The PDK used here is ASAP7 with modified .lib files: the timing, capacitance and power values were changed, while the .lef, .gds and wire RC files are unchanged. All results below are for the modified .lib, and differ from what the original PDK gives.

<file path="config.mk">
export PLATFORM = asap7
export DESIGN_NAME = plane_t_stage_flat
export DESIGN_NICKNAME = d
export VERILOG_FILES = /design/src/rtl/plane_t_stage_if.sv /design/src/rtl/plane_t_stage.sv /design/src/flat_wrapper.sv
export SDC_FILE = /design/constraint.sdc
export NUM_CORES = 2
export LEC_CHECK = 0
export ABC_AREA = 1
export BC_NLDM_LIB_FILES = /design/modified/asap7sc7p5t_AO_RVT_FF_nldm_211120.lib /design/modified/asap7sc7p5t_INVBUF_RVT_FF_nldm_220122.lib /design/modified/asap7sc7p5t_OA_RVT_FF_nldm_211120.lib /design/modified/asap7sc7p5t_SIMPLE_RVT_FF_nldm_211120.lib /design/modified/asap7sc7p5t_SEQ_RVT_FF_nldm_220123.lib
export BUFFER_PORTS_ARGS = -buffer_cell BUFx2_ASAP7_75t_R
export CAP_MARGIN = 20
export CELL_PAD_IN_SITES_DETAIL_PLACEMENT = 0
export CELL_PAD_IN_SITES_GLOBAL_PLACEMENT = 1
export CORE_MARGIN = 2
export CORE_UTILIZATION = 52
export CORNER = BC
export CTS_CLUSTER_DIAMETER = 15
export DETAILED_ROUTE_END_ITERATION = 12
export GPL_TIMING_DRIVEN = 0
export HOLD_SLACK_MARGIN = 12.0
export PLACE_DENSITY = 0.95
export SLEW_MARGIN = 25
export SYNTH_ARGS = -nofsm -noshare
export SYNTH_HDL_FRONTEND = slang
export SYNTH_SLANG_ARGS = --single-unit
</file>
<file path="constraint.sdc">
# times in ps, capacitances in fF
create_clock -name clk_i -period 2430 [get_ports clk_i]
set_input_delay 364.5 -clock clk_i [delete_from_list [all_inputs] [get_ports clk_i]]
set_output_delay 364.5 -clock clk_i [all_outputs]
set_load 1 [all_outputs]
</file>
<file path="src/rtl/plane_t_stage_if.sv">
// Request, divider and result handshake bundle for the ray/plane t stage.
// Latency: none (wires only).
// Backpressure: valid/ready on request and result; divider is launch/strobe.
interface plane_t_stage_if #(
    parameter int D_WIDTH = 32
);
    // request side
    logic                      valid_in;
    logic                      ready_out;
    logic signed [D_WIDTH-1:0] ray_o_x, ray_o_y, ray_o_z;
    logic signed [D_WIDTH-1:0] ray_d_x, ray_d_y, ray_d_z;
    logic signed [D_WIDTH-1:0] pl_p_x, pl_p_y, pl_p_z;
    logic signed [D_WIDTH-1:0] pl_n_x, pl_n_y, pl_n_z;

    // divider side
    logic                      div_valid;
    logic signed [D_WIDTH-1:0] div_dividend;
    logic signed [D_WIDTH-1:0] div_divisor;
    logic                      div_done;
    logic signed [D_WIDTH-1:0] div_quotient;

    // result side
    logic                      valid_out;
    logic                      ready_in;
    logic signed [D_WIDTH-1:0] t;
    logic                      hit;
    logic                      err;

    // stage view
    modport slave (
        input  valid_in,
        output ready_out,
        input  ray_o_x, ray_o_y, ray_o_z,
        input  ray_d_x, ray_d_y, ray_d_z,
        input  pl_p_x, pl_p_y, pl_p_z,
        input  pl_n_x, pl_n_y, pl_n_z,
        output div_valid, div_dividend, div_divisor,
        input  div_done, div_quotient,
        output valid_out,
        input  ready_in,
        output t, hit, err
    );

    // environment view (request source, divider, result sink)
    modport master (
        output valid_in,
        input  ready_out,
        output ray_o_x, ray_o_y, ray_o_z,
        output ray_d_x, ray_d_y, ray_d_z,
        output pl_p_x, pl_p_y, pl_p_z,
        output pl_n_x, pl_n_y, pl_n_z,
        input  div_valid, div_dividend, div_divisor,
        output div_done, div_quotient,
        input  valid_out,
        output ready_in,
        input  t, hit, err
    );
endinterface

</file>
<file path="src/rtl/plane_t_stage.sv">
// Ray/plane intersection parameter: num = n.(p-o), den = n.d on one multiplier, then t = num/den via external divider.
// Latency: 7 cycles to OUT on parallel rays; 8 + divider response cycles otherwise (WAIT capped at TIMEOUT).
// Backpressure: ready_out only in IDLE; result held on valid_out until ready_in, one request in flight.
module plane_t_stage #(
    parameter int Q_BITS  = 10,
    parameter int D_WIDTH = 32,
    parameter int EPS     = 1,
    parameter int TIMEOUT = 255
) (
    input  logic           clk_i,
    input  logic           rst_i,
    plane_t_stage_if.slave bus
);
    localparam int DIFF_W = D_WIDTH + 1;
    localparam int PROD_W = 2 * D_WIDTH + 1;
    localparam int ACC_W  = 2 * D_WIDTH + 3;
    localparam int CNT_W  = $clog2(TIMEOUT + 1);

    // Saturation bounds of the signed D_WIDTH range, expressed at accumulator width.
    localparam logic signed [ACC_W-1:0] SAT_MAX = {{(ACC_W-D_WIDTH+1){1'b0}}, {(D_WIDTH-1){1'b1}}};
    localparam logic signed [ACC_W-1:0] SAT_MIN = ~SAT_MAX;

    typedef enum logic [2:0] {
        S_IDLE,
        S_NUM,
        S_DEN,
        S_ISSUE,
        S_WAIT,
        S_OUT
    } state_t;

    // latched request operands, index 0/1/2 = x/y/z
    logic signed [D_WIDTH-1:0] o_q [3];
    logic signed [D_WIDTH-1:0] d_q [3];
    logic signed [D_WIDTH-1:0] p_q [3];
    logic signed [D_WIDTH-1:0] n_q [3];

    state_t                    state_q;
    logic [1:0]                k_q;
    logic signed [ACC_W-1:0]   acc_q;
    logic [CNT_W-1:0]          cnt_q;
    logic signed [D_WIDTH-1:0] num_q;
    logic signed [D_WIDTH-1:0] den_q;
    logic signed [D_WIDTH-1:0] t_q;
    logic                      div_valid_q;
    logic                      valid_out_q;
    logic                      hit_q;
    logic                      err_q;

    // datapath next-state values
    logic signed [D_WIDTH-1:0] sel_o_d, sel_d_d, sel_p_d, sel_n_d;
    logic signed [DIFF_W-1:0]  diff_d;
    logic signed [DIFF_W-1:0]  op_a_d;
    logic signed [PROD_W-1:0]  a_ext_d, b_ext_d, prod_d;
    logic signed [ACC_W-1:0]   acc_d;
    logic signed [ACC_W-1:0]   shifted_d;
    logic signed [D_WIDTH-1:0] scaled_d;
    logic signed [DIFF_W-1:0]  den_ext_d;
    logic [DIFF_W-1:0]         den_abs_d;
    logic                      parallel_d;

    // Shared multiply-accumulate: NUM feeds (p-o), DEN feeds d; both against n of the current component.
    always_comb begin
        sel_o_d = o_q[2];
        sel_d_d = d_q[2];
        sel_p_d = p_q[2];
        sel_n_d = n_q[2];
        case (k_q)
            2'd0: begin
                sel_o_d = o_q[0];
                sel_d_d = d_q[0];
                sel_p_d = p_q[0];
                sel_n_d = n_q[0];
            end
            2'd1: begin
                sel_o_d = o_q[1];
                sel_d_d = d_q[1];
                sel_p_d = p_q[1];
                sel_n_d = n_q[1];
            end
            default: ;
        endcase

        // one extra bit so p - o never wraps
        diff_d  = DIFF_W'(sel_p_d) - DIFF_W'(sel_o_d);
        op_a_d  = (state_q == S_NUM) ? diff_d : DIFF_W'(sel_d_d);
        a_ext_d = PROD_W'(op_a_d);
        b_ext_d = PROD_W'(sel_n_d);
        prod_d  = a_ext_d * b_ext_d;
        acc_d   = acc_q + ACC_W'(prod_d);

        // drop the extra Q fraction of the product, then clamp to D_WIDTH
        shifted_d = acc_d >>> Q_BITS;
        if (shifted_d > SAT_MAX) begin
            scaled_d = {1'b0, {(D_WIDTH-1){1'b1}}};
        end else if (shifted_d < SAT_MIN) begin
            scaled_d = {1'b1, {(D_WIDTH-1){1'b0}}};
        end else begin
            scaled_d = shifted_d[D_WIDTH-1:0];
        end

        // |den| taken one bit wider so the most negative value has a magnitude
        den_ext_d  = DIFF_W'(scaled_d);
        den_abs_d  = (den_ext_d < 0) ? -den_ext_d : den_ext_d;
        parallel_d = (den_abs_d < DIFF_W'(EPS));
    end

    // Control FSM with registered outputs; reset returns to IDLE with all outputs cleared.
    always_ff @(posedge clk_i) begin
        if (rst_i) begin
            state_q     <= S_IDLE;
            k_q         <= 2'd0;
            acc_q       <= '0;
            cnt_q       <= '0;
            num_q       <= '0;
            den_q       <= '0;
            t_q         <= '0;
            div_valid_q <= 1'b0;
            valid_out_q <= 1'b0;
            hit_q       <= 1'b0;
            err_q       <= 1'b0;
            for (int i = 0; i < 3; i++) begin
                o_q[i] <= '0;
                d_q[i] <= '0;
                p_q[i] <= '0;
                n_q[i] <= '0;
            end
        end else begin
            case (state_q)
                S_IDLE: begin
                    if (bus.valid_in) begin
                        o_q[0]  <= bus.ray_o_x;
                        o_q[1]  <= bus.ray_o_y;
                        o_q[2]  <= bus.ray_o_z;
                        d_q[0]  <= bus.ray_d_x;
                        d_q[1]  <= bus.ray_d_y;
                        d_q[2]  <= bus.ray_d_z;
                        p_q[0]  <= bus.pl_p_x;
                        p_q[1]  <= bus.pl_p_y;
                        p_q[2]  <= bus.pl_p_z;
                        n_q[0]  <= bus.pl_n_x;
                        n_q[1]  <= bus.pl_n_y;
                        n_q[2]  <= bus.pl_n_z;
                        acc_q   <= '0;
                        k_q     <= 2'd0;
                        state_q <= S_NUM;
                    end
                end
                S_NUM: begin
                    if (k_q == 2'd2) begin
                        num_q   <= scaled_d;
                        acc_q   <= '0;
                        k_q     <= 2'd0;
                        state_q <= S_DEN;
                    end else begin
                        acc_q <= acc_d;
                        k_q   <= k_q + 2'd1;
                    end
                end
                S_DEN: begin
                    if (k_q == 2'd2) begin
                        den_q <= scaled_d;
                        acc_q <= '0;
                        k_q   <= 2'd0;
                        if (parallel_d) begin
                            // no meaningful quotient exists; answer without the divider
                            t_q         <= '0;
                            hit_q       <= 1'b0;
                            err_q       <= 1'b0;
                            valid_out_q <= 1'b1;
                            state_q     <= S_OUT;
                        end else begin
                            div_valid_q <= 1'b1;
                            state_q     <= S_ISSUE;
                        end
                    end else begin
                        acc_q <= acc_d;
                        k_q   <= k_q + 2'd1;
                    end
                end
                S_ISSUE: begin
                    div_valid_q <= 1'b0;
                    cnt_q       <= '0;
                    state_q     <= S_WAIT;
                end
                S_WAIT: begin
                    // a strobe on the final counted cycle still wins over the timeout
                    if (bus.div_done) begin
                        t_q         <= bus.div_quotient;
                        hit_q       <= (bus.div_quotient > 0);
                        err_q       <= 1'b0;
                        valid_out_q <= 1'b1;
                        state_q     <= S_OUT;
                    end else if (cnt_q == CNT_W'(TIMEOUT - 1)) begin
                        t_q         <= '0;
                        hit_q       <= 1'b0;
                        err_q       <= 1'b1;
                        valid_out_q <= 1'b1;
                        state_q     <= S_OUT;
                    end else begin
                        cnt_q <= cnt_q + CNT_W'(1);
                    end
                end
                S_OUT: begin
                    if (bus.ready_in) begin
                        valid_out_q <= 1'b0;
                        state_q     <= S_IDLE;
                    end
                end
                default: begin
                    state_q <= S_IDLE;
                end
            endcase
        end
    end

    // ready is withheld while reset is applied even though the state already reads IDLE
    assign bus.ready_out    = (state_q == S_IDLE) && !rst_i;
    assign bus.div_valid    = div_valid_q;
    assign bus.div_dividend = num_q;
    assign bus.div_divisor  = den_q;
    assign bus.valid_out    = valid_out_q;
    assign bus.t            = t_q;
    assign bus.hit          = hit_q;
    assign bus.err          = err_q;

endmodule

</file>
<file path="src/flat_wrapper.sv">
// flat-port wrapper written by rule: the top's interface ports become plain ports
module plane_t_stage_flat 
#(
    parameter int Q_BITS  = 10,
    parameter int D_WIDTH = 32,
    parameter int EPS     = 1,
    parameter int TIMEOUT = 255
)
  (clk_i, rst_i, bus_valid_in, bus_ready_out, bus_ray_o_x, bus_ray_o_y, bus_ray_o_z, bus_ray_d_x, bus_ray_d_y, bus_ray_d_z, bus_pl_p_x, bus_pl_p_y, bus_pl_p_z, bus_pl_n_x, bus_pl_n_y, bus_pl_n_z, bus_div_valid, bus_div_dividend, bus_div_divisor, bus_div_done, bus_div_quotient, bus_valid_out, bus_ready_in, bus_t, bus_hit, bus_err);
  plane_t_stage_if #(.D_WIDTH(D_WIDTH)) bus_i ();
  input  logic clk_i;
  input  logic rst_i;
  input wire logic [$bits(bus_i.valid_in)-1:0] bus_valid_in;
  output wire logic [$bits(bus_i.ready_out)-1:0] bus_ready_out;
  input wire logic [$bits(bus_i.ray_o_x)-1:0] bus_ray_o_x;
  input wire logic [$bits(bus_i.ray_o_y)-1:0] bus_ray_o_y;
  input wire logic [$bits(bus_i.ray_o_z)-1:0] bus_ray_o_z;
  input wire logic [$bits(bus_i.ray_d_x)-1:0] bus_ray_d_x;
  input wire logic [$bits(bus_i.ray_d_y)-1:0] bus_ray_d_y;
  input wire logic [$bits(bus_i.ray_d_z)-1:0] bus_ray_d_z;
  input wire logic [$bits(bus_i.pl_p_x)-1:0] bus_pl_p_x;
  input wire logic [$bits(bus_i.pl_p_y)-1:0] bus_pl_p_y;
  input wire logic [$bits(bus_i.pl_p_z)-1:0] bus_pl_p_z;
  input wire logic [$bits(bus_i.pl_n_x)-1:0] bus_pl_n_x;
  input wire logic [$bits(bus_i.pl_n_y)-1:0] bus_pl_n_y;
  input wire logic [$bits(bus_i.pl_n_z)-1:0] bus_pl_n_z;
  output wire logic [$bits(bus_i.div_valid)-1:0] bus_div_valid;
  output wire logic [$bits(bus_i.div_dividend)-1:0] bus_div_dividend;
  output wire logic [$bits(bus_i.div_divisor)-1:0] bus_div_divisor;
  input wire logic [$bits(bus_i.div_done)-1:0] bus_div_done;
  input wire logic [$bits(bus_i.div_quotient)-1:0] bus_div_quotient;
  output wire logic [$bits(bus_i.valid_out)-1:0] bus_valid_out;
  input wire logic [$bits(bus_i.ready_in)-1:0] bus_ready_in;
  output wire logic [$bits(bus_i.t)-1:0] bus_t;
  output wire logic [$bits(bus_i.hit)-1:0] bus_hit;
  output wire logic [$bits(bus_i.err)-1:0] bus_err;
  assign bus_i.valid_in = bus_valid_in;
  assign bus_ready_out = bus_i.ready_out;
  assign bus_i.ray_o_x = bus_ray_o_x;
  assign bus_i.ray_o_y = bus_ray_o_y;
  assign bus_i.ray_o_z = bus_ray_o_z;
  assign bus_i.ray_d_x = bus_ray_d_x;
  assign bus_i.ray_d_y = bus_ray_d_y;
  assign bus_i.ray_d_z = bus_ray_d_z;
  assign bus_i.pl_p_x = bus_pl_p_x;
  assign bus_i.pl_p_y = bus_pl_p_y;
  assign bus_i.pl_p_z = bus_pl_p_z;
  assign bus_i.pl_n_x = bus_pl_n_x;
  assign bus_i.pl_n_y = bus_pl_n_y;
  assign bus_i.pl_n_z = bus_pl_n_z;
  assign bus_div_valid = bus_i.div_valid;
  assign bus_div_dividend = bus_i.div_dividend;
  assign bus_div_divisor = bus_i.div_divisor;
  assign bus_i.div_done = bus_div_done;
  assign bus_i.div_quotient = bus_div_quotient;
  assign bus_valid_out = bus_i.valid_out;
  assign bus_i.ready_in = bus_ready_in;
  assign bus_t = bus_i.t;
  assign bus_hit = bus_i.hit;
  assign bus_err = bus_i.err;
  plane_t_stage #(.Q_BITS(Q_BITS), .D_WIDTH(D_WIDTH), .EPS(EPS), .TIMEOUT(TIMEOUT)) u_core (.clk_i(clk_i), .rst_i(rst_i), .bus(bus_i));
endmodule
</file>
<file path="asap7_excerpts/config.mk">
# Excerpt of asap7/config.mk
# The design's config.mk overrides what is set with ?=.
export DONT_USE_CELLS          = *x1p*_ASAP7* *xp*_ASAP7*
export DONT_USE_CELLS          += SDF* ICG*
export IO_PLACER_H             ?= M4
export IO_PLACER_V             ?= M5
export MIN_ROUTING_LAYER       ?= M2
export MIN_CLK_ROUTING_LAYER   ?= M4
export MAX_ROUTING_LAYER       ?= M7
</file>
<file path="asap7_excerpts/tech.lef">
# Excerpt of asap7/lef/asap7_tech_1x_201209.lef
LAYER M2
  TYPE ROUTING ;
  DIRECTION HORIZONTAL ;
  WIDTH 0.018 ;
  PITCH 0.045 0.036 ;
END M2
LAYER M3
  TYPE ROUTING ;
  DIRECTION VERTICAL ;
  PITCH 0.036 ;
  WIDTH 0.018 ;
END M3
LAYER M4
  TYPE ROUTING ;
  DIRECTION HORIZONTAL ;
  PITCH 0.048 ;
  WIDTH 0.024 ;
END M4
LAYER M5
  TYPE ROUTING ;
  DIRECTION VERTICAL ;
  PITCH 0.048 ;
  WIDTH 0.024 ;
END M5
LAYER M6
  TYPE ROUTING ;
  DIRECTION HORIZONTAL ;
  PITCH 0.064 ;
  WIDTH 0.032 ;
END M6
LAYER M7
  TYPE ROUTING ;
  DIRECTION VERTICAL ;
  PITCH 0.064 ;
  WIDTH 0.032 ;
  TYPE ROUTING ;
  DIRECTION VERTICAL ;
END M7
# Excerpt of asap7/lef/asap7sc7p5t_28_R_1x_220121a.lef
SITE asap7sc7p5t
  CLASS CORE ;
  SIZE 0.054 BY 0.270 ;
END asap7sc7p5t
</file>
<file path="asap7_excerpts/setRC.tcl">
# Excerpt of asap7/setRC.tcl
# Resistance in kohm and capacitance in fF, per um of wire. Final timing uses extracted values instead.
set_layer_rc -layer M2 -resistance 4.62311E-02 -capacitance 1.84542E-01
set_layer_rc -layer M3 -resistance 3.63251E-02 -capacitance 1.53955E-01
set_layer_rc -layer M4 -resistance 2.03083E-02 -capacitance 1.89434E-01
set_layer_rc -layer M5 -resistance 1.93005E-02 -capacitance 1.71593E-01
set_layer_rc -layer M6 -resistance 1.18619E-02 -capacitance 1.76146E-01
set_layer_rc -layer M7 -resistance 1.25311E-02 -capacitance 1.47030E-01
set_wire_rc -signal -resistance 3.23151E-02 -capacitance 1.73323E-01
set_wire_rc -clock -resistance 5.13971E-02 -capacitance 1.44549E-01
</file>
<file path="asap7_excerpts/modified/cells.lib">
/* Modified .lib (not the original ASAP7 values) */
/* Excerpt of the modified library that the flow read. Cells: for some kinds of gate, the type with
   the most instances after synthesis. Some cells of the worst setup path after layout are included.
   Some of that path's arcs have their delay table, with only the index points near the path's slews
   and loads. The other tables are samples, cut to their first index points. All files have the
   units and conditions of the first. Everything else is left out. */
/* /design/modified/asap7sc7p5t_AO_RVT_FF_nldm_211120.lib (modified) */
library (asap7sc7p5t_AO_RVT_FF_nldm_211120) {
  delay_model : table_lookup;
  capacitive_load_unit (1,ff);
  leakage_power_unit : "1pW";
  time_unit : "1ps";
  voltage_unit : "1V";
  input_threshold_pct_fall : 50;
  input_threshold_pct_rise : 50;
  nom_voltage : 0.77;
  output_threshold_pct_fall : 50;
  output_threshold_pct_rise : 50;
  slew_lower_threshold_pct_fall : 10;
  slew_lower_threshold_pct_rise : 10;
  slew_upper_threshold_pct_fall : 90;
  slew_upper_threshold_pct_rise : 90;
  lu_table_template (delay_template_7x7_x1) {
    variable_1 : input_net_transition;
    variable_2 : total_output_net_capacitance;
  }
  cell (AOI21x1_ASAP7_75t_R) {
    area : 0.11664;
    leakage_power () {
      value : 115.533;
    }
    pin (Y) {
      direction : output;
      function : "(!A1 * !B) + (!A2 * !B)";
      max_capacitance : 23.04;
      timing () {
        related_pin : "A2";
        timing_sense : negative_unate;
        timing_type : combinational;
        cell_rise (delay_template_7x7_x1) {
          index_1 ("5, 10, 20, 40");
          index_2 ("0.72, 1.44, 2.88, 5.76");
          values ( \
            "5.15165, 6.4178, 8.93459, 13.9063", \
            "5.96731, 7.2507, 9.76534, 14.7347", \
            "7.19746, 8.68027, 11.3988, 16.4172", \
            "8.96709, 10.7634, 13.9267, 19.532" \
          );
        }
      }
    }
    pin (A1) {
      direction : input;
      capacitance : 1.02903;
    }
    pin (A2) {
      direction : input;
      capacitance : 0.904509;
    }
    pin (B) {
      direction : input;
      capacitance : 1.03054;
    }
  }
}
/* /design/modified/asap7sc7p5t_INVBUF_RVT_FF_nldm_220122.lib (modified) */
library (asap7sc7p5t_INVBUF_RVT_FF_nldm_211120) {
  lu_table_template (delay_template_7x7_x1) {
    variable_1 : input_net_transition;
    variable_2 : total_output_net_capacitance;
  }
  power_lut_template (power_template_7x7_x1) {
    variable_1 : input_transition_time;
    variable_2 : total_output_net_capacitance;
  }
  cell (BUFx2_ASAP7_75t_R) {
    area : 0.0729;
    leakage_power () {
      value : 150.473;
    }
    pin (Y) {
      direction : output;
      function : "A";
      max_capacitance : 92.16;
      timing () {
        related_pin : "A";
        timing_sense : positive_unate;
        timing_type : combinational;
        cell_fall (delay_template_7x7_x1) {
          index_1 ("10, 20, 40");
          index_2 ("5.76, 11.52, 23.04");
          values ( \
            "21.4519, 28.5306, 42.2737", \
            "24.6517, 31.6873, 45.4228", \
            "29.765, 36.8931, 50.6462" \
          );
        }
      }
    }
    pin (A) {
      direction : input;
      capacitance : 0.519338;
    }
  }
  cell (INVx1_ASAP7_75t_R) {
    area : 0.04374;
    leakage_power () {
      value : 42.4011;
    }
    pin (Y) {
      direction : output;
      function : "!A";
      max_capacitance : 46.08;
      internal_power () {
        related_pin : "A";
        rise_power (power_template_7x7_x1) {
          index_1 ("5, 10");
          index_2 ("0.72, 1.44");
          values ( \
            "0.103035, 0.106117", \
            "0.0992053, 0.10106" \
          );
        }
      }
    }
    pin (A) {
      direction : input;
      capacitance : 0.64953;
    }
  }
  cell (INVx4_ASAP7_75t_R) {
    area : 0.08748;
    pin (Y) {
      direction : output;
      function : "!A";
      max_capacitance : 184.32;
      timing () {
        related_pin : "A";
        timing_sense : negative_unate;
        timing_type : combinational;
        cell_rise (delay_template_7x7_x1) {
          index_1 ("10, 20, 40, 80");
          index_2 ("5.76, 11.52, 23.04");
          values ( \
            "5.5437, 8.0528, 12.9732", \
            "7.26989, 10.2243, 15.1889", \
            "9.62624, 13.6036, 19.612", \
            "12.9664, 18.245, 26.2708" \
          );
        }
      }
    }
    pin (A) {
      direction : input;
      capacitance : 2.46364;
    }
  }
}
/* /design/modified/asap7sc7p5t_OA_RVT_FF_nldm_211120.lib (modified) */
library (asap7sc7p5t_OA_RVT_FF_nldm_211120) {
  lu_table_template (delay_template_7x7_x1) {
    variable_1 : input_net_transition;
    variable_2 : total_output_net_capacitance;
  }
  cell (OA21x2_ASAP7_75t_R) {
    area : 0.10206;
    leakage_power () {
      value : 155.095;
    }
    pin (Y) {
      direction : output;
      function : "(A1 * B) + (A2 * B)";
      max_capacitance : 92.16;
      timing () {
        related_pin : "A1";
        timing_sense : positive_unate;
        timing_type : combinational;
        cell_rise (delay_template_7x7_x1) {
          index_1 ("5, 10, 20");
          index_2 ("1.44, 2.88");
          values ( \
            "16.5691, 19.25", \
            "18.1173, 20.7988", \
            "21.0857, 23.7396" \
          );
        }
      }
    }
    pin (A1) {
      direction : input;
      capacitance : 0.680193;
    }
    pin (A2) {
      direction : input;
      capacitance : 0.713339;
    }
    pin (B) {
      direction : input;
      capacitance : 0.699953;
    }
  }
}
/* /design/modified/asap7sc7p5t_SIMPLE_RVT_FF_nldm_211120.lib (modified) */
library (asap7sc7p5t_SIMPLE_RVT_FF_nldm_250407) {
  lu_table_template (delay_template_7x7) {
    variable_1 : input_net_transition;
    variable_2 : total_output_net_capacitance;
  }
  power_lut_template (power_template_7x7) {
    variable_1 : input_transition_time;
    variable_2 : total_output_net_capacitance;
  }
  cell (AND2x2_ASAP7_75t_R) {
    area : 0.08748;
    cell_leakage_power : 122.462;
    leakage_power () {
      value : 122.462;
    }
    pin (Y) {
      direction : output;
      function : "(A * B)";
      max_capacitance : 92.16;
      timing () {
        related_pin : "A";
        timing_sense : positive_unate;
        timing_type : combinational;
        cell_rise (delay_template_7x7) {
          index_1 ("10, 20");
          index_2 ("2.88, 5.76");
          values ( \
            "10.8877, 13.4823", \
            "11.9434, 14.5457" \
          );
        }
      }
    }
    pin (A) {
      direction : input;
      capacitance : 0.644701;
    }
    pin (B) {
      direction : input;
      capacitance : 0.657793;
    }
  }
  cell (FAx1_ASAP7_75t_R) {
    area : 0.20412;
    cell_leakage_power : 407.204;
    leakage_power () {
      value : 407.204;
    }
    pin (CON) {
      direction : output;
      function : "(!A * !B) + (!A * !CI) + (!B * !CI)";
      max_capacitance : 46.08;
      timing () {
        related_pin : "A";
        timing_sense : negative_unate;
        timing_type : combinational;
        cell_rise (delay_template_7x7) {
          index_1 ("5, 10");
          index_2 ("0.72, 1.44");
          values ( \
            "12.0796, 15.3304", \
            "13.2443, 16.506" \
          );
        }
      }
      internal_power () {
        related_pin : "CI";
        rise_power (power_template_7x7) {
          index_1 ("5, 10, 20");
          index_2 ("0.72, 1.44, 2.88");
          values ( \
            "0.366467, 0.368991, 0.37085", \
            "0.361074, 0.365032, 0.368451", \
            "0.352589, 0.358361, 0.363961" \
          );
        }
      }
    }
    pin (SN) {
      direction : output;
      function : "(A * B * !CI) + (A * !B * CI) + (!A * B * CI) + (!A * !B * !CI)";
      max_capacitance : 46.08;
    }
    pin (A) {
      direction : input;
      capacitance : 2.34977;
    }
    pin (B) {
      direction : input;
      capacitance : 2.57828;
    }
    pin (CI) {
      direction : input;
      capacitance : 1.89898;
    }
  }
  cell (NAND2x1_ASAP7_75t_R) {
    area : 0.08748;
    cell_leakage_power : 172.334;
    leakage_power () {
      value : 172.334;
    }
    pin (Y) {
      direction : output;
      function : "(!A) + (!B)";
      max_capacitance : 46.08;
    }
    pin (A) {
      direction : input;
      capacitance : 0.852394;
    }
    pin (B) {
      direction : input;
      capacitance : 0.853634;
    }
  }
  cell (NAND3x1_ASAP7_75t_R) {
    area : 0.16038;
    pin (Y) {
      direction : output;
      function : "(!A) + (!B) + (!C)";
      max_capacitance : 46.08;
      timing () {
        related_pin : "A";
        timing_sense : negative_unate;
        timing_type : combinational;
        cell_fall (delay_template_7x7) {
          index_1 ("10, 20, 40");
          index_2 ("0.72, 1.44");
          values ( \
            "5.46076, 6.93944", \
            "6.54613, 8.46737", \
            "7.71446, 10.2582" \
          );
        }
      }
    }
    pin (A) {
      direction : input;
      capacitance : 1.12234;
    }
    pin (B) {
      direction : input;
      capacitance : 1.09175;
    }
    pin (C) {
      direction : input;
      capacitance : 1.05339;
    }
  }
  cell (NOR2x1_ASAP7_75t_R) {
    area : 0.08748;
    cell_leakage_power : 66.057;
    leakage_power () {
      value : 66.057;
    }
    pin (Y) {
      direction : output;
      function : "(!A * !B)";
      max_capacitance : 46.08;
      timing () {
        related_pin : "A";
        timing_sense : negative_unate;
        timing_type : combinational;
        cell_fall (delay_template_7x7) {
          index_1 ("10, 20");
          index_2 ("2.88, 5.76");
          values ( \
            "10.0306, 14.9815", \
            "12.3252, 17.3065" \
          );
        }
      }
    }
    pin (A) {
      direction : input;
      capacitance : 1.10033;
    }
    pin (B) {
      direction : input;
      capacitance : 1.11523;
    }
  }
  cell (OR2x2_ASAP7_75t_R) {
    area : 0.08748;
    cell_leakage_power : 229.618;
    leakage_power () {
      value : 229.618;
    }
    pin (Y) {
      direction : output;
      function : "(A) + (B)";
      max_capacitance : 92.16;
      timing () {
        related_pin : "A";
        timing_sense : positive_unate;
        timing_type : combinational;
        cell_rise (delay_template_7x7) {
          index_1 ("5, 10, 20");
          index_2 ("1.44, 2.88");
          values ( \
            "14.9979, 17.4709", \
            "16.6366, 19.1033", \
            "19.7252, 22.1918" \
          );
        }
      }
    }
    pin (A) {
      direction : input;
      capacitance : 0.522448;
    }
    pin (B) {
      direction : input;
      capacitance : 0.520558;
    }
  }
  cell (XOR2x2_ASAP7_75t_R) {
    area : 0.16038;
    cell_leakage_power : 247.62;
    leakage_power () {
      value : 247.62;
    }
    pin (Y) {
      direction : output;
      function : "(A * !B) + (!A * B)";
      max_capacitance : 92.16;
      timing () {
        related_pin : "A";
        timing_sense : non_unate;
        timing_type : combinational;
        cell_rise (delay_template_7x7) {
          index_1 ("5, 10");
          index_2 ("1.44, 2.88");
          values ( \
            "19.0114, 21.1391", \
            "20.2191, 22.3502" \
          );
        }
      }
    }
    pin (A) {
      direction : input;
      capacitance : 1.15516;
    }
    pin (B) {
      direction : input;
      capacitance : 1.25482;
    }
  }
}
/* /design/modified/asap7sc7p5t_SEQ_RVT_FF_nldm_220123.lib (modified) */
library (asap7sc7p5t_SEQ_RVT_FF_nldm_220123) {
  lu_table_template (delay_template_7x7) {
    variable_1 : input_net_transition;
    variable_2 : total_output_net_capacitance;
  }
  power_lut_template (passive_power_template_7x1) {
    variable_1 : input_transition_time;
  }
  cell (DFFHQNx1_ASAP7_75t_R) {
    area : 0.2916;
    leakage_power () {
      value : 354.14;
    }
    pin (QN) {
      direction : output;
      function : "IQN";
      max_capacitance : 46.08;
      timing () {
        related_pin : "CLK";
        timing_sense : non_unate;
        timing_type : rising_edge;
        cell_fall (delay_template_7x7) {
          index_1 ("10, 20");
          index_2 ("0.72, 1.44");
          values ( \
            "31.7212, 35.0781", \
            "34.2733, 37.6311" \
          );
        }
      }
    }
    pin (CLK) {
      direction : input;
      capacitance : 0.579431;
      internal_power () {
        when : "(!D * !QN)";
        fall_power (passive_power_template_7x1) {
          index_1 ("5, 10");
          values ( \
            "0.642345, 0.63716" \
          );
        }
      }
    }
    pin (D) {
      direction : input;
      capacitance : 0.689698;
    }
    ff (IQN,IQNN) {
      clocked_on : "CLK";
      next_state : "!D";
    }
  }
}
</file>
Results with the modified .lib:
# Cells and area after synthesis, for the excerpt's cell types
# synth_cells_by_type
cell_type	count	area_um2
INVx1	2861	125.140
NOR2x1	1177	102.964
FAx1	1126	229.839
BUFx2	829	60.434
DFFHQNx1	564	164.462
AND2x2	428	37.441
AOI21x1	403	47.006
XOR2x2	391	62.709
NAND2x1	390	34.117
OA21x2	266	27.148
NAND3x1	16	2.566
OR2x2	11	0.962
INVx4	2	0.175
other types (35)	1060	125.475
all cells	9524	1020.440

# Cell delays on the worst setup path of the routed design
# With extracted wires. A load is pins plus wire; the timer also models wire resistance, so a delay can differ from the table's value at that load.
# layout_path_start
path_kind	reg-to-reg
launch_clk_at_ps	70.8
# layout_arcs
cell_type	pins	edge_in_out	wire_delay_in_ps	in_slew_ps	load_fF	arc_delay_ps	t_out_ps
DFFHQNx1	CLK->QN	rise->fall	0.0	14.3	1.32	35.6	106.4
BUFx6f	A->Y	fall->fall	0.1	15.6	15.32	18.3	124.9
INVx4	A->Y	fall->rise	3.5	22.0	10.39	8.4	136.8
NOR2x2	B->Y	rise->fall	1.8	16.2	4.67	9.3	147.9
BUFx12f	A->Y	fall->fall	0.4	18.9	10.47	17.3	165.5
BUFx2	A->Y	fall->fall	1.6	11.6	7.66	23.1	190.3
BUFx2	A->Y	fall->fall	2.7	25.7	7.37	27.5	220.5
BUFx2	A->Y	fall->fall	0.9	23.5	8.19	26.5	247.9
AO22x1	B1->Y	fall->fall	3.9	29.1	0.66	16.7	268.6
AO21x1	B->Y	fall->fall	0.1	5.5	2.20	13.0	281.6
NOR2x1	A->Y	fall->rise	0.3	10.3	1.44	7.4	289.2
INVx1	A->Y	rise->fall	0.1	9.1	1.43	4.8	294.2
(+69 left out)	--	--	--	--	--	--	--
AND2x2	A->Y	rise->rise	0.3	16.2	4.09	12.5	1426.9
NAND3x1	A->Y	rise->fall	0.4	10.2	0.89	5.8	1433.1
NAND2x1	A->Y	fall->rise	0.1	9.0	1.28	8.9	1442.1
NOR2x1	B->Y	rise->fall	0.1	10.9	1.04	5.9	1448.1
NAND2x1	A->Y	fall->rise	0.1	7.3	1.95	9.9	1458.1
NOR2x1	A->Y	rise->fall	0.5	14.3	4.23	12.7	1471.2
AOI21x1	A2->Y	fall->rise	1.6	20.6	4.53	14.2	1487.0
INVx4	A->Y	rise->fall	0.4	22.3	14.23	9.5	1496.8
BUFx12f	A->Y	fall->fall	2.9	17.8	10.71	17.2	1516.8
AOI21x1	A2->Y	fall->rise	2.7	13.1	0.81	6.5	1526.0
INVx1	A->Y	rise->fall	0.1	9.5	1.30	4.7	1530.8
AOI21x1	A2->Y	fall->rise	0.2	5.8	0.87	5.5	1536.4
# layout_capture
arrival_time_ps	1536.5
t_required_ps	2490.7
slack_ps	954.1

Results with the modified .lib:
==> out/metrics.yaml <==
gp_congestion: 0.686
timing.rr.start: "u_core.k_q[1]"
dp_hpwl_um: 26600
crit_fanout: 10
grt_pass1_vias: 73100
cts_buffer_depth: 3
start_kind: "flop"
cts_tree: "done"
fin_ws_ps: 954
fillers: 10200
numCtsBuffers: 36
synthArstFlopShare: 0
setup_viol: 0
drtAntennaViolNets: 0
whs_path_depth: 1
coreArea_um2: 1950
drc: 0
grt_pass1_wl_um: 43900
vias: 77700
synth_cell_types: 48
syn_inst: 9524
maxSlewHeadroom: 0.606
final_layout_size_suffix_gt1_frac: 0.264
ys_warn_count: 1
drt_wl_total_um: 29900
synth_seq_cells: 564
cp.arrival_ps: 1537
overflow: 0
finish.utilization: 0.561
die_area_um2: 2330
hold_end: "u_core.bus.valid_out"
synth_area_um2: 1020
fmax_ghz: 0.678
finalCritPeriodShare: 0.607
synthTopCellsByArea: "FAx1 23%, DFFHQNx1 16%, INVx1 12%, NOR2x1 10%, XOR2x2 6.1%"
dp.cells: 10500
row_count: 163
drt_iter0_markers: 1792
cp_num_buf_inv: 29
worst_path_most_repeated_cell: "INVx1"
die_h_um: 48.3
maxCapViolCount: 0
drtPass1Iterations: 6
end_kind: "flop"
track_usage: 0.153
path_delay_family: "buffers and inverters"
fin_nets: 11600
cpPeakStageDelay_ps: 52
hp-class: "reg -> reg"
synth_seq_area_share: 0.161
post_cts_resized: 0
grt_max_degree: 23
clock-sinks: 564
outcome: "complete, no violations"
n_antenna_cell: 0
htree_levels: 2
clk_latency_ps: 79
root_buffer: "BUFx16f"
slew_viol_final: 0
finalSetupTns_ps: 0
cts_hold_buf: 0
worst_slew_pin_slew_ps: 126
yosysTopAreaCell: "FAx1"
final_cells: 10500
synth_top_flop_cell: "DFFHQNx1"
start_util: 0.524
cts_setup_buffers: 0
synthToLayoutAreaGrowth_pct: 6.92
reg2regPathDepth: 89
pre_cts_slack_ps: 975
rr_endpoint: "u_core.bus.t[9]"
portBuffers: 519
rsz0062_at_grt: "no"
hold_start: "u_core.bus.valid_out"
syn-num-nets: 11100
clk_pin_slew_ps: 14
reg2reg_slack_ps: 954
hold_violations: 0
synth_area_per_cell_um2: 0.107
io_pins: 522
finalCriticalPeriod_ps: 1476
required_ps: 2491
slowest_stage: "FAx1"
viasPerCell: 7.39
wl_per_cell_um: 2.84
synth_top_area_frac: 0.225
die_w_um: 48.3
worstSetupPathType: "reg -> reg"
clock_skew_ps: 12.5
[cells by family after synthesis]
group	share of synthesized area
AND/OR/NAND/NOR	0.189
AO/OA/AOI/OAI	0.162
flip-flops	0.161
buffers and inverters	0.186
XOR/XNOR	0.0746
adder cells (fa/ha/maj)	0.227
[stage by stage]
stage / area [um^2] / hold WS (ps)
floorplan: 1020 / 29.7
global placement: 1070 / 30.9
detailed placement: 1070 / 31.4
CTS: 1090 / 31.7
global route: 1090 / 32.5
finish: 1090 / 31.3
[per-layer routing]
layer	track usage	routed length, um	vias up
M7	0.00125	28	-
M6	0.000993	54	8
M5	0.0373	1340	42
M4	0.0815	5580	822
M3	0.324	14900	6995
M2	0.305	8010	43500
M1	-	-	26400
[final cells by class]
type                            count  area (um^2)  area share
Buffer                            851         63.6      0.0583
Clock buffer                       50         17.4      0.0160
Clock inverter                     13         3.44     0.00315
Inverter                         2874          126       0.115
Multi-Input combinational cell   5235          666       0.611
Sequential cell                   564          164       0.151
Tap cell                          408         11.9      0.0109
Timing Repair Buffer              519         37.8      0.0347
[synth_stat cells (4+ instances only)]
| cell type | n |
|---|---|
| INVx1 | 2861 |
| NOR2x1 | 1177 |
| FAx1 | 1126 |
| BUFx2 | 829 |
| DFFHQNx1 | 564 |
| AND2x2 | 428 |
| AOI21x1 | 403 |
| XOR2x2 | 391 |
| NAND2x1 | 390 |
| AO32x1 | 388 |
| OA21x2 | 266 |
| AO21x1 | 202 |
| AND3x1 | 93 |
| XNOR2x2 | 79 |
| AO22x1 | 64 |
| AOI22x1 | 50 |
| AO221x1 | 39 |
| MAJx2 | 17 |
| NAND3x1 | 16 |
| AOI211x1 | 12 |
| OA211x2 | 12 |
| INVx2 | 11 |
| OR2x2 | 11 |
| AOI221x1 | 10 |
| NOR3x1 | 10 |
| NAND2x2 | 7 |
| NOR2x2 | 6 |
| OR4x1 | 6 |
| OR5x1 | 6 |
| BUFx3 | 5 |
| BUFx4f | 5 |
| BUFx6f | 5 |
| OAI21x1 | 5 |
| AND4x1 | 4 |
| BUFx12f | 4 |
[worst max path at each step]
stage	from	endpoint	depth (start not counted)	slack (ps)
finish	u_core.k_q[1]	u_core.bus.t[9]	89	954
global route	u_core.k_q[1]	u_core.bus.t[10]	90	910
CTS	u_core.k_q[1]	u_core.bus.t[10]	82	971
detailed placement	u_core.k_q[1]	u_core.bus.t[10]	82	975
global placement	u_core.k_q[1]	u_core.bus.t[8]	82	987
floorplan	u_core.k_q[1]	u_core.bus.hit	82	1141
[layout by cell type (no fill, tap or decap), types with 12 or more instances in the layout]
cell type | synthesis | layout
NAND3x1 | 16 | 16
FAx1 | 1126 | 1126
DFFHQNx1 | 564 | 564
AOI211x1 | 12 | 12
AO21x1 | 202 | 202
MAJx2 | 17 | 17
NAND2x1 | 390 | 390
AOI22x1 | 50 | 50
OA211x2 | 12 | 12
OA21x2 | 266 | 266
AO221x1 | 39 | 39
AO22x1 | 64 | 64
AND3x1 | 93 | 93
BUFx24 | 0 | 31
BUFx2 | 829 | 1348
AOI21x1 | 403 | 403
XOR2x2 | 391 | 391
AO32x1 | 388 | 388
INVx1 | 2861 | 2861
XNOR2x2 | 79 | 79
AND2x2 | 428 | 428
NOR2x1 | 1177 | 1177
[flip-flops by register name (all words and copies together), names as in the netlist, 32 cells and up]
name / cells
u_core.n_q: 96
u_core.bus.div_divisor: 32
u_core.p_q: 96
u_core.o_q: 96
u_core.bus.div_dividend: 32
u_core.bus.t: 32
u_core.acc_q: 67
u_core.d_q: 96
Power is left out: the tool's default activity adds up to more than one toggle a clock period on the data nets, which glitch-free logic cannot reach.
